===== src/rtl/inst_encoder.sv =====
// inst_encoder: packs field-level RV32I requests into machine words and writes them to consecutive imem addresses
module inst_encoder #(
    parameter int ADDR_W = 14
) (
    input  logic              clk,
    input  logic              rst,
    input  logic              req_valid,
    output logic              req_ready,
    input  logic [2:0]        req_fmt,
    input  logic [6:0]        req_opcode,
    input  logic [2:0]        req_funct3,
    input  logic [6:0]        req_funct7,
    input  logic [4:0]        req_rd,
    input  logic [4:0]        req_rs1,
    input  logic [4:0]        req_rs2,
    input  logic [31:0]       req_imm,
    input  logic              req_last,
    output logic              mem_we,
    output logic [ADDR_W-1:0] mem_addr,
    output logic [31:0]       mem_wdata,
    output logic              done,
    output logic              err,
    output logic [ADDR_W:0]   count
);
    typedef enum logic [1:0] {IDLE, ENCODE, WRITE, DONE} state_t;
    state_t state_q, state_d;
    logic [2:0]        fmt_q, fmt_d;
    logic [6:0]        opcode_q, opcode_d;
    logic [2:0]        funct3_q, funct3_d;
    logic [6:0]        funct7_q, funct7_d;
    logic [4:0]        rd_q, rd_d;
    logic [4:0]        rs1_q, rs1_d;
    logic [4:0]        rs2_q, rs2_d;
    logic [31:0]       imm_q, imm_d;
    logic              last_q, last_d;
    logic [31:0]       wdata_q, wdata_d;
    logic [ADDR_W-1:0] addr_q, addr_d;
    logic              we_q, we_d;
    logic              err_q, err_d;
    logic [ADDR_W:0]   count_q, count_d;
    logic              fresh_q, fresh_d;
    logic [31:0]       word;
    logic              bad;
    logic              is_shift;
    logic              fits12;
    logic              fits13;
    logic              fits21;
    assign is_shift = fmt_q == 3'd1 && opcode_q == 7'h13 && funct3_q[1:0] == 2'b01;
    assign fits12   = &imm_q[31:11] || ~|imm_q[31:11];
    assign fits13   = &imm_q[31:12] || ~|imm_q[31:12];
    assign fits21   = &imm_q[31:20] || ~|imm_q[31:20];
    always_comb begin
        word = '0;
        bad  = 1'b0;
        case (fmt_q)
            3'd0: word = {funct7_q, rs2_q, rs1_q, funct3_q, rd_q, opcode_q};
            3'd1: begin
                word = is_shift ? {funct7_q, imm_q[4:0], rs1_q, funct3_q, rd_q, opcode_q}
                                : {imm_q[11:0], rs1_q, funct3_q, rd_q, opcode_q};
                bad  = is_shift ? |imm_q[31:5] : !fits12;
            end
            3'd2: begin
                word = {imm_q[11:5], rs2_q, rs1_q, funct3_q, imm_q[4:0], opcode_q};
                bad  = !fits12;
            end
            3'd3: begin
                word = {imm_q[12], imm_q[10:5], rs2_q, rs1_q, funct3_q, imm_q[4:1], imm_q[11], opcode_q};
                bad  = !fits13 || imm_q[0];
            end
            3'd4: begin
                word = {imm_q[31:12], rd_q, opcode_q};
                bad  = |imm_q[11:0];
            end
            3'd5: begin
                word = {imm_q[20], imm_q[10:1], imm_q[11], imm_q[19:12], rd_q, opcode_q};
                bad  = !fits21 || imm_q[0];
            end
            default: bad = 1'b1;
        endcase
    end
    always_comb begin
        state_d  = state_q;
        fmt_d    = fmt_q;
        opcode_d = opcode_q;
        funct3_d = funct3_q;
        funct7_d = funct7_q;
        rd_d     = rd_q;
        rs1_d    = rs1_q;
        rs2_d    = rs2_q;
        imm_d    = imm_q;
        last_d   = last_q;
        wdata_d  = wdata_q;
        addr_d   = addr_q;
        we_d     = we_q;
        err_d    = err_q;
        count_d  = count_q;
        fresh_d  = fresh_q;
        case (state_q)
            IDLE: if (req_valid) begin
                fmt_d    = req_fmt;
                opcode_d = req_opcode;
                funct3_d = req_funct3;
                funct7_d = req_funct7;
                rd_d     = req_rd;
                rs1_d    = req_rs1;
                rs2_d    = req_rs2;
                imm_d    = req_imm;
                last_d   = req_last;
                count_d  = fresh_q ? '0 : count_q;
                err_d    = fresh_q ? 1'b0 : err_q;
                fresh_d  = 1'b0;
                state_d  = ENCODE;
            end
            ENCODE: begin
                wdata_d = word;
                addr_d  = count_q[ADDR_W-1:0];
                we_d    = !(bad || count_q[ADDR_W]);
                state_d = WRITE;
            end
            WRITE: begin
                we_d    = 1'b0;
                count_d = we_q ? count_q + (ADDR_W+1)'(1) : count_q;
                err_d   = err_q || !we_q;
                state_d = last_q ? DONE : IDLE;
            end
            default: begin
                fresh_d = 1'b1;
                state_d = IDLE;
            end
        endcase
    end
    always_ff @(posedge clk) begin
        if (rst) begin
            state_q  <= IDLE;
            fmt_q    <= '0;
            opcode_q <= '0;
            funct3_q <= '0;
            funct7_q <= '0;
            rd_q     <= '0;
            rs1_q    <= '0;
            rs2_q    <= '0;
            imm_q    <= '0;
            last_q   <= 1'b0;
            wdata_q  <= '0;
            addr_q   <= '0;
            we_q     <= 1'b0;
            err_q    <= 1'b0;
            count_q  <= '0;
            fresh_q  <= 1'b0;
        end else begin
            state_q  <= state_d;
            fmt_q    <= fmt_d;
            opcode_q <= opcode_d;
            funct3_q <= funct3_d;
            funct7_q <= funct7_d;
            rd_q     <= rd_d;
            rs1_q    <= rs1_d;
            rs2_q    <= rs2_d;
            imm_q    <= imm_d;
            last_q   <= last_d;
            wdata_q  <= wdata_d;
            addr_q   <= addr_d;
            we_q     <= we_d;
            err_q    <= err_d;
            count_q  <= count_d;
            fresh_q  <= fresh_d;
        end
    end
    assign req_ready = state_q == IDLE;
    assign done      = state_q == DONE;
    assign mem_we    = we_q;
    assign mem_addr  = addr_q;
    assign mem_wdata = wdata_q;
    assign err       = err_q;
    assign count     = count_q;
endmodule


===== config.mk =====
export PLATFORM = asap7
export DESIGN_NAME = inst_encoder
export DESIGN_NICKNAME = d
export VERILOG_FILES = /design/src/rtl/inst_encoder.sv
export SDC_FILE = /design/constraint.sdc
export NUM_CORES = 1
export LEC_CHECK = 0
export ABC_CLOCK_PERIOD_IN_PS = 220
export BUFFER_PORTS_ARGS = -buffer_cell BUFx2_ASAP7_75t_R
export CAP_MARGIN = 20
export CORE_ASPECT_RATIO = 0.75
export CORE_MARGIN = 3
export CORE_UTILIZATION = 47
export CORNER = BC
export CTS_BUF_LIST = BUFx16f_ASAP7_75t_R
export CTS_CLUSTER_SIZE = 30
export DETAILED_ROUTE_END_ITERATION = 16
export GPL_TIMING_DRIVEN = 0
export HOLD_SLACK_MARGIN = 12.0
export PLACE_DENSITY = 0.73
export SLEW_MARGIN = 15
export SYNTH_ARGS = -nofsm -noshare
export SYNTH_HDL_FRONTEND = slang
export SYNTH_SLANG_ARGS = --single-unit

===== constraint.sdc =====
# times in ps, capacitances in fF
create_clock -name clk -period 220 [get_ports clk]
set_input_delay 33 -clock clk [delete_from_list [all_inputs] [get_ports clk]]
set_output_delay 33 -clock clk [all_outputs]
set_load 3 [all_outputs]

==> flow_summary_export.csv, run 1 <==
group,metric,value,unit
sta,worst_slew_pin_slew,75.63,ps
yosys,yosysWarnings,1,
die,dieArea,391.6,um^2
die,die_w,21.87,um
yosys,yosys.area.top_type_share,43.99,%
final_layout,fin_nets,941,
place,io_buffers,134,
sta,maxSlewViolCount,0,
global_routing,grt_util_m3,12.46,%
global_routing,grt.overflow.total,0,
sta,min_period,212.3,ps
sta,skew,4.770,ps
clocking,clock-sinks,134,
place,gp_congestion,0.5560,
routing,wl_m2,968,um
status,status,"finished clean",
yosys,synthDistinctLibCells,36,
yosys,yosysMostFrequentCell,"DFFHQNx1",
final_layout,fin_cells,969,
routing,drt-total-wl,2.474,mm
power,powerDensity,25240,mW/mm^2
routing,drtAntennaViolNets,0,
yosys,async_flop_share,0,%
global_routing,grt_use_total,7.365,%
yosys,synth_area_leaders,"DFFHQNx1 (44%), OA211x2 (14%), NAND2x1 (7.3%)",
final_layout,drive_gt1_share,51.98,%
final_layout,final_util,61.88,%
global_routing,grt_use_m2,16.99,%
worst_setup_path,cp_max_fo,7,
worst_setup_path,critPathArrivalTime,244,ps
sta,max_freq,4.710,GHz
worst_setup_path,critical_path_buf_inv_count,0,
sta,finalHoldViolCount,0,
final_layout,syn2layout_area_growth,27.97,%
place,dp_hpwl,1.928,mm
sta,hold_slack,17.30,ps
routing,drt_iter0_drc,252,
sta,fin_ws,7.671,ps
sta,setup_viol,0,
worst_setup_path,end_kind,"flip-flop",
yosys,ys_top_cells_by_count,"DFFHQNx1 (134), OA211x2 (105), INVx1 (76)",
final_layout,multiInputGateArea,42.40,um^2
min_path,hold_path_class,"in2reg",
routing,drt-wirelength-per-cell,2.553,um
yosys,syn-cell-area,88.82,um^2
power,pwr-share-comb,15.6,%
yosys,avgSynthCellArea,0.1371,um^2
flow_run,drv_cap,0,
power,power,2.868,mW
place,pre_cts_slack,2.174,ps
global_routing,busiest_layer,"M2",
clocking,tritoncts,"built",
routing,drc_errors,0,
yosys,synth_seq_cells,134,
worst_setup_path,crit_type,"reg2reg",
final_layout,seq_area,39.09,um^2
clocking,cts_root_buf,"BUFx16f",
clocking,htree_levels,4,
routing,dr_total_vias,7140,
die,design.core.area,183.7,um^2
die,ios,136,
worst_setup_path,path_cells,"AND2x2 > AND5x1 > AND5x2 > NOR2x1 > OA21x2 > AOI221x1",
sta,rsz0062_at_grt,"no",
final_layout,fin_area,113.7,um^2
power,switching_power,0.7375,mW
global_routing,grt_pass1_vias,6499,
routing,wl_m4,355,um
yosys,ys_seq_area_share,43.99,%
global_routing,grt_max_degree,17,
clocking,clk_latency,48,ps
power,intPower,2.131,mW
global_routing,grtUsagem4,4.452,%
sta,max_slew_margin,76.37,%
place,place_inst,868,
sta,tns,0,ps
die,start_util,48.35,%
worst_setup_path,slowest_stage,"DFFHQNx1",
yosys,syn_nets,719,
sta,period_share,96.51,%
worst_setup_path,cp.required,252,ps
final_layout,diodes,0,
place,dpl-instance-area,101.1,um^2
clocking,clockBufferDepth,2,
power,pwr-share-seq,37.5,%
worst_setup_path,critPathLaunchType,"flip-flop",
routing,firstDrtPassIters,4,
clocking,numCtsBuffers,17,
power,swShare,25.71,%
clocking,clk_pin_slew,9,ps
worst_setup_path,cp_slowest_stage_delay,45,ps
routing,via_per_inst,7.368,
yosys,syn_inst,648,
power,ir_drop,12.54,mV
power,p_leak,71.29,nW
yosys,synth_area_leader_cell,"DFFHQNx1",
worst_setup_path,critPathTopFamily,"simple AND/OR/NAND/NOR gates",
power,pwr-share-clk,46.8,%
routing,m3WireLength,1.030,mm
final_layout,fillerInstances,931,
die,die_y,17.91,um
yosys,ys.flop_type,"DFFHQNx1",
die,row_count,43,
global_routing,grt_pass1_wl,3.667,mm
==> power by group through the flow <==
stage               combinational, mW  clock (mW)  sequential, mW
finish                          0.449        1.34            1.08
global route                    0.469        1.38            1.08
CTS                             0.449        1.35            1.08
detailed placement              0.419           0            1.10
global placement                0.415           0            1.10
floorplan                       0.324           0            1.09
==> sequential cells by signal (all words and copies together), names as in the netlist, 5 cells and up <==
register and cells:
opcode_q 7, imm_q 32, rs1_q 5, rd_q 5, count 15, mem_addr 14
funct7_q 7, rs2_q 5, mem_wdata 32
==> cells in the final DEF (no fill, tap or decap), types with 4 or more instances in the layout <==
master    instances
OA21x2           27
NAND2x1          74
INVx1            75
BUFx2           249
DFFHQNx1        133
NOR2x1            6
OA211x2         105
OAI21x1           4
OR3x1            37
INVx2             8
AOI221x1          7
OR4x1            12
AND3x1           15
OAI22x1           7
AND2x2           18
OR5x1             4
AO21x1           15
OR2x2             9
BUFx16f          21
AOI211x1         18
AND4x1            6
==> what timing repair did <==
action                                  4_1_cts  5_1_grt
setup buffers                                 0        0
endpoints found under the setup margin        7        6
hold buffers                                 69        0
hold endpoints to repair                     73        0
gates resized for setup                       1        1
==> final cells by class <==
class,instances,share of cell area (%)
sequential,134,34.39
clock inverter,11,0.6798
buffer,50,3.412
multi-input combinational,387,37.30
clock buffer,21,5.926
inverter,77,3.066
timing repair buffer,203,13.02
tap,86,2.206
==> logic make-up after synthesis <==
family	count (synthesis)	share of synthesized area, %
AND/OR/NAND/NOR	190	19.88
XOR/XNOR	5	0.9521
flip-flops	134	43.99
buffers and inverters	127	8.273
AO/OA/AOI/OAI	192	26.90
==> worst min-delay path, stage by stage <==
cell      delay (ps)
BUFx2             10
BUFx2             20
AOI221x1          11
==> path summary, 6_finish.rpt <==
check,slack (ps),cells past startpoint,endpoint,start
hold / removal,17,3,mem_wdata[28]$_SDFFE_PP0P_,rst
hold reg to reg,41,1,mem_wdata[8]$_SDFFE_PP0P_,mem_wdata[8]$_SDFFE_PP0P_
setup / recovery,8,6,mem_wdata[26]$_SDFFE_PP0P_,opcode_q[3]$_SDFFE_PP0P_
setup reg to reg,8,6,mem_wdata[26]$_SDFFE_PP0P_,opcode_q[3]$_SDFFE_PP0P_
==> metal layers <==
metal  part of all wire, %  vias up
M7                       0        -
M6                       0        0
M5                     4.8        0
M4                      14       89
M3                      42      488
M2                      39     3835
M1                       -     2728
No activity file was read; power rests on OpenSTA's default activity.
==> run 2, diff against run 1 <==
--- a/config.mk
+++ b/config.mk
@@ -16,8 +16,8 @@
 export CTS_CLUSTER_SIZE = 30
 export DETAILED_ROUTE_END_ITERATION = 16
 export GPL_TIMING_DRIVEN = 0
-export HOLD_SLACK_MARGIN = 12.0
-export PLACE_DENSITY = 0.73
+export HOLD_SLACK_MARGIN = 5.0
+export PLACE_DENSITY_LB_ADDON = 0.12
 export SLEW_MARGIN = 15
 export SYNTH_ARGS = -nofsm -noshare
 export SYNTH_HDL_FRONTEND = slang
==> flow_summary_export.csv, run 2 (synthesis results as in run 1) <==
group,metric,value,unit
sta,min_period,209.0,ps
worst_setup_path,r2r_end,"mem_wdata[2]$_SDFFE_PP0P_",
die,die_w,21.87,um
final_layout,diodes,0,
sta,period_share,94.98,%
min_path,worstHoldStart,"req_imm[28]",
sta,max_slew_margin,76.61,%
global_routing,grt.overflow.total,0,
status,status,"finished clean",
final_layout,fillerInstances,968,
sta,skew,4.943,ps
place,gp_congestion,0.5514,
worst_setup_path,critPathTopFamily,"buffers and inverters",
min_path,hold_path_depth,2,
power,p_leak,69.13,nW
routing,drt_iter0_drc,221,
die,ios,136,
global_routing,grt_use_total,7.431,%
die,row_count,43,
worst_setup_path,rr_startpoint,"state_q[0]$_SDFFE_PP0P_",
routing,firstDrtPassIters,4,
clocking,cts_root_buf,"BUFx16f",
sta,worst_slew_pin_slew,74.84,ps
final_layout,syn2layout_area_growth,24.69,%
clocking,htree_levels,4,
worst_setup_path,cp_slowest_stage_delay,37,ps
worst_setup_path,critPathArrivalTime,246,ps
worst_setup_path,path_cells,"BUFx6f > INVx1 > NAND2x1 > AO21x1 > BUFx2 > OAI22x1 > AND2x2",
final_layout,seq_area,39.09,um^2
die,dieArea,391.6,um^2
routing,m3WireLength,949,um
die,start_util,48.35,%
final_layout,drive_gt1_share,50.00,%
routing,dr_total_vias,6932,
worst_setup_path,slowest_stage,"NAND2x1",
routing,drt-wirelength-per-cell,2.618,um
clocking,numCtsBuffers,17,
routing,drt-total-wl,2.461,mm
worst_setup_path,crit_type,"reg2reg",
power,ir_drop,13.89,mV
worst_setup_path,r2r_setup_slack,11,ps
worst_setup_path,cp.required,257,ps
sta,rsz0062_at_grt,"no",
clocking,post-cts-setup-buffer-count,0,
routing,drc_errors,0,
flow_run,drv_cap,0,
clocking,tritoncts,"built",
clocking,clk_latency,48,ps
routing,drtAntennaViolNets,0,
die,design.core.area,183.7,um^2
power,power,2.711,mW
final_layout,fin_area,110.8,um^2
sta,maxSlewViolCount,0,
routing,wl_m4,366,um
clocking,clockBufferDepth,2,
global_routing,grt_pass1_wl,3.632,mm
worst_setup_path,r2r_cells,7,
final_layout,layout_common_cells,"BUFx2 (221), DFFHQNx1 (133), OA211x2 (105), INVx1 (79), NAND2x1 (74)",
place,io_buffers,134,
worst_setup_path,end_kind,"flip-flop",
min_path,worstHoldEndpoint,"imm_q[28]$_SDFFE_PP0P_",
place,dpl-instance-area,101.1,um^2
sta,setup_viol,0,
clocking,clk_pin_slew,10,ps
die,die_y,17.91,um
final_layout,fin_nets,913,
sta,finalHoldViolCount,0,
worst_setup_path,cp_max_fo,10,
global_routing,grt_pass1_vias,6420,
worst_setup_path,critical_path_buf_inv_count,3,
worst_setup_path,critPathLaunchType,"flip-flop",
place,dp_hpwl,1.925,mm
power,powerDensity,24480,mW/mm^2
sta,max_freq,4.786,GHz
final_layout,layout_commonest_cell,"BUFx2",
min_path,hold_path_class,"in2reg",
clocking,clock-sinks,134,
global_routing,grt_max_degree,17,
final_layout,multiInputGateArea,42.46,um^2
routing,via_per_inst,7.374,
routing,wl_m2,1.000,mm
[run 2: changes by cell type in the layout (fill, tap and decap cells not counted), sizes merged]
cell  delta
BUF     -31
INV      +2
[run 2: metrics by stage]
step,cells,hold WS (ps),TNS (ps),utilization (%),setup WS [ps]
3_3_place_gp,868,40.28,0,55.04,1.303
4_1_cts,939,5.059,0,60.21,3.776
6_report,940,6.243,0,60.29,11.05
3_5_place_dp,868,40.34,-2.052,55.04,-0.6599
5_1_grt,940,5.357,0,60.29,6.936
2_1_floorplan,648,39.04,0,-,22.15
[run 2: worst max-delay path by stage]
stage | startpoint | to | slack (ps) | cells past startpoint
floorplan | state_q[1]$_SDFFE_PP0P_ | count[11]$_SDFFE_PP0P_ | 22 | 8
global placement | fmt_q[0]$_SDFFE_PP0P_ | mem_wdata[26]$_SDFFE_PP0P_ | 1 | 6
detailed placement | fmt_q[0]$_SDFFE_PP0P_ | mem_wdata[26]$_SDFFE_PP0P_ | -0.7 | 6
CTS | opcode_q[3]$_SDFFE_PP0P_ | mem_wdata[25]$_SDFFE_PP0P_ | 4 | 6
global route | state_q[0]$_SDFFE_PP0P_ | mem_wdata[3]$_SDFFE_PP0P_ | 7 | 7
finish | state_q[0]$_SDFFE_PP0P_ | mem_wdata[2]$_SDFFE_PP0P_ | 11 | 7
[run 2: report_power, final]
group | internal [mW] | switching [mW] | total [mW]
logic | 0.219 | 0.219 | 0.438
clock network | 0.765 | 0.431 | 1.20
registers | 1.02 | 0.0590 | 1.08
total | 2.00 | 0.710 | 2.71
[run 2: timing repair]
| action | CTS | global route |
|---|---|---|
| endpoints found under the setup margin | 7 | 7 |
| hold endpoints to repair | 42 | 1 |
| gates resized for setup | 1 | 2 |
| hold buffers | 40 | 1 |
[run 2: worst register-to-register path, stage delays in order, from the launching register on]
cell and delay [ps]:
DFFHQNx1 37, BUFx6f 18, INVx1 25, NAND2x1 38, AO21x1 26, BUFx2 24, OAI22x1 16, AND2x2 17
[run 2: cell type report]
class / instances / area share, %
buffer: 50 / 3.502
clock buffer: 18 / 5.213
clock inverter: 13 / 0.7241
inverter: 77 / 3.146
multi-input combinational: 387 / 38.34
sequential: 134 / 35.29
tap: 86 / 2.264
timing repair buffer: 175 / 11.52
[run 2: routing by layer]
layer,vias up,track usage [%],share of wire [%]
M7,-,0,0
M6,0,0,0
M5,0,3.309,5.9
M4,91,4.471,15
M3,475,11.68,39
M2,3697,17.41,41
M1,2669,-,-
==> run 3, diff against run 2 <==
--- a/config.mk
+++ b/config.mk
@@ -6,15 +6,14 @@
 export NUM_CORES = 1
 export LEC_CHECK = 0
 export ABC_CLOCK_PERIOD_IN_PS = 220
-export BUFFER_PORTS_ARGS = -buffer_cell BUFx2_ASAP7_75t_R
 export CAP_MARGIN = 20
 export CORE_ASPECT_RATIO = 0.75
-export CORE_MARGIN = 3
 export CORE_UTILIZATION = 47
 export CORNER = BC
 export CTS_BUF_LIST = BUFx16f_ASAP7_75t_R
 export CTS_CLUSTER_SIZE = 30
 export DETAILED_ROUTE_END_ITERATION = 16
+export DONT_BUFFER_PORTS = 1
 export GPL_TIMING_DRIVEN = 0
 export HOLD_SLACK_MARGIN = 5.0
 export PLACE_DENSITY_LB_ADDON = 0.12
==> flow_summary_export.csv, run 3 (synthesis results as in run 1) <==
group,metric,value,unit
status,status,"finished clean",
sta,min_period,210.3,ps
clocking,clock-sinks,134,
clocking,clockBufferDepth,2,
die,start_util,48.35,%
sta,fin_ws,9.668,ps
power,ir_drop,12.57,mV
die,design.core.area,183.7,um^2
sta,skew,6.842,ps
sta,period_share,95.61,%
final_layout,drive_gt1_share,45.23,%
place,dp_hpwl,1.621,mm
routing,dr_total_vias,6628,
flow_run,drv_cap,0,
routing,via_per_inst,7.689,
final_layout,multiInputGateArea,42.46,um^2
clocking,clk_latency,49,ps
global_routing,grt.overflow.total,0,
clocking,numCtsBuffers,17,
global_routing,grt_use_total,10.72,%
worst_setup_path,cp_max_fo,7,
die,die_y,13.91,um
die,dieArea,248.5,um^2
place,gp_congestion,0.5633,
sta,worst_slew_pin_slew,74.37,ps
min_path,hold_path_class,"in2reg",
place,pre_cts_slack,1.679,ps
sta,maxSlewViolCount,0,
sta,setup_viol,0,
die,die_w,17.87,um
power,p_leak,65.69,nW
sta,rsz0062_at_grt,"no",
clocking,cts_root_buf,"BUFx16f",
routing,drt-total-wl,2.179,mm
final_layout,fillerInstances,957,
place,dpl-instance-area,91.33,um^2
final_layout,layout_common_cells,"BUFx2 (142), DFFHQNx1 (134), OA211x2 (105), INVx1 (76), NAND2x1 (74)",
clocking,tritoncts,"built",
sta,max_freq,4.754,GHz
die,row_count,43,
worst_setup_path,end_kind,"flip-flop",
final_layout,diodes,0,
sta,finalHoldViolCount,0,
clocking,post-cts-setup-buffer-count,0,
final_layout,syn2layout_area_growth,19.24,%
global_routing,grt_max_degree,17,
routing,drtAntennaViolNets,0,
clocking,htree_levels,4,
final_layout,seq_area,39.07,um^2
sta,max_slew_margin,76.76,%
sta,tns,0,ps
worst_setup_path,critPathLaunchType,"flip-flop",
global_routing,grt_pass1_vias,6206,
worst_setup_path,critPathArrivalTime,242,ps
routing,drt-wirelength-per-cell,2.528,um
final_layout,fin_nets,834,
routing,drc_errors,0,
worst_setup_path,crit_type,"reg2reg",
worst_setup_path,cp.required,251,ps
clocking,clk_pin_slew,10,ps
routing,drt_iter0_drc,203,
final_layout,layout_commonest_cell,"BUFx2",
final_layout,fin_area,105.9,um^2
worst_setup_path,r2r_setup_slack,10,ps
place,io_buffers,0,
power,powerDensity,26750,mW/mm^2
global_routing,grt_pass1_wl,3.334,mm
die,ios,136,
routing,firstDrtPassIters,4,
==> run 3: changes by cell type in the layout (fill, tap and decap cells not counted), sizes merged <==
cell	previous run	this run
INV	90	88
BUF	243	167
==> run 3: power breakdown <==
part	switching [mW]	total, mW	internal (mW)
clock network	0.456	1.34	0.888
registers	0.0597	1.08	1.02
logic	0.213	0.413	0.200
total	0.728	2.83	2.10
==> run 3: routing by layer <==
| metal | global-route usage, % | up-vias | routed length, um |
|---|---|---|---|
| M6 | 0 | 0 | 0 |
| M3 | 17.66 | 418 | 889 |
| M2 | 27.91 | 3619 | 967 |
| M5 | 3.591 | 0 | 81 |
| M7 | 0 | - | 0 |
| M4 | 3.993 | 78 | 240 |
| M1 | - | 2513 | - |
==> run 3: final cells by class <==
class	count	share of cell area (%)
inverters	77	3.290
repair buffers	96	6.608
clock buffers	21	6.360
plain buffers	50	3.662
flip-flops and latches	134	36.89
multi-input cells	387	40.09
clock inverters	11	0.7296
well taps	86	2.368
==> run 3: stage by stage <==
step | cells | power [mW] | utilization [%] | hold slack (ps)
4_1_cts | 861 | 2.838 | 57.58 | 5.067
6_report | 862 | 2.833 | 57.66 | 5.531
5_1_grt | 862 | 2.894 | 57.66 | 5.271
3_5_place_dp | 734 | 1.462 | 49.72 | 40.04
2_1_floorplan | 648 | 1.412 | - | 39.04
3_3_place_gp | 734 | 1.459 | 49.72 | 40.30
==> run 3: final timing paths <==
check                                     to  cells after the start                  startpoint
hold / removal        imm_q[13]$_SDFFE_PP0P_                      2                 req_imm[13]
hold reg to reg   mem_wdata[15]$_SDFFE_PP0P_                      1  mem_wdata[15]$_SDFFE_PP0P_
setup / recovery  mem_wdata[28]$_SDFFE_PP0P_                      6       fmt_q[0]$_SDFFE_PP0P_
setup reg to reg  mem_wdata[28]$_SDFFE_PP0P_                      6       fmt_q[0]$_SDFFE_PP0P_
==> run 3: worst max-delay path: stages, from the launching register on <==
cell      delay, ps
DFFHQNx1         51
INVx2            20
AND3x1           27
AND5x2           38
NOR2x2           19
OA21x2           23
AOI221x1         11
==> run 3: repair_timing <==
action                                 in CTS  in global routing
gates resized for setup                     1                  1
pin swaps                                   0                  0
hold buffers                               95                  1
endpoints found under the hold margin      71                  1
setup endpoints to repair                   7                  7
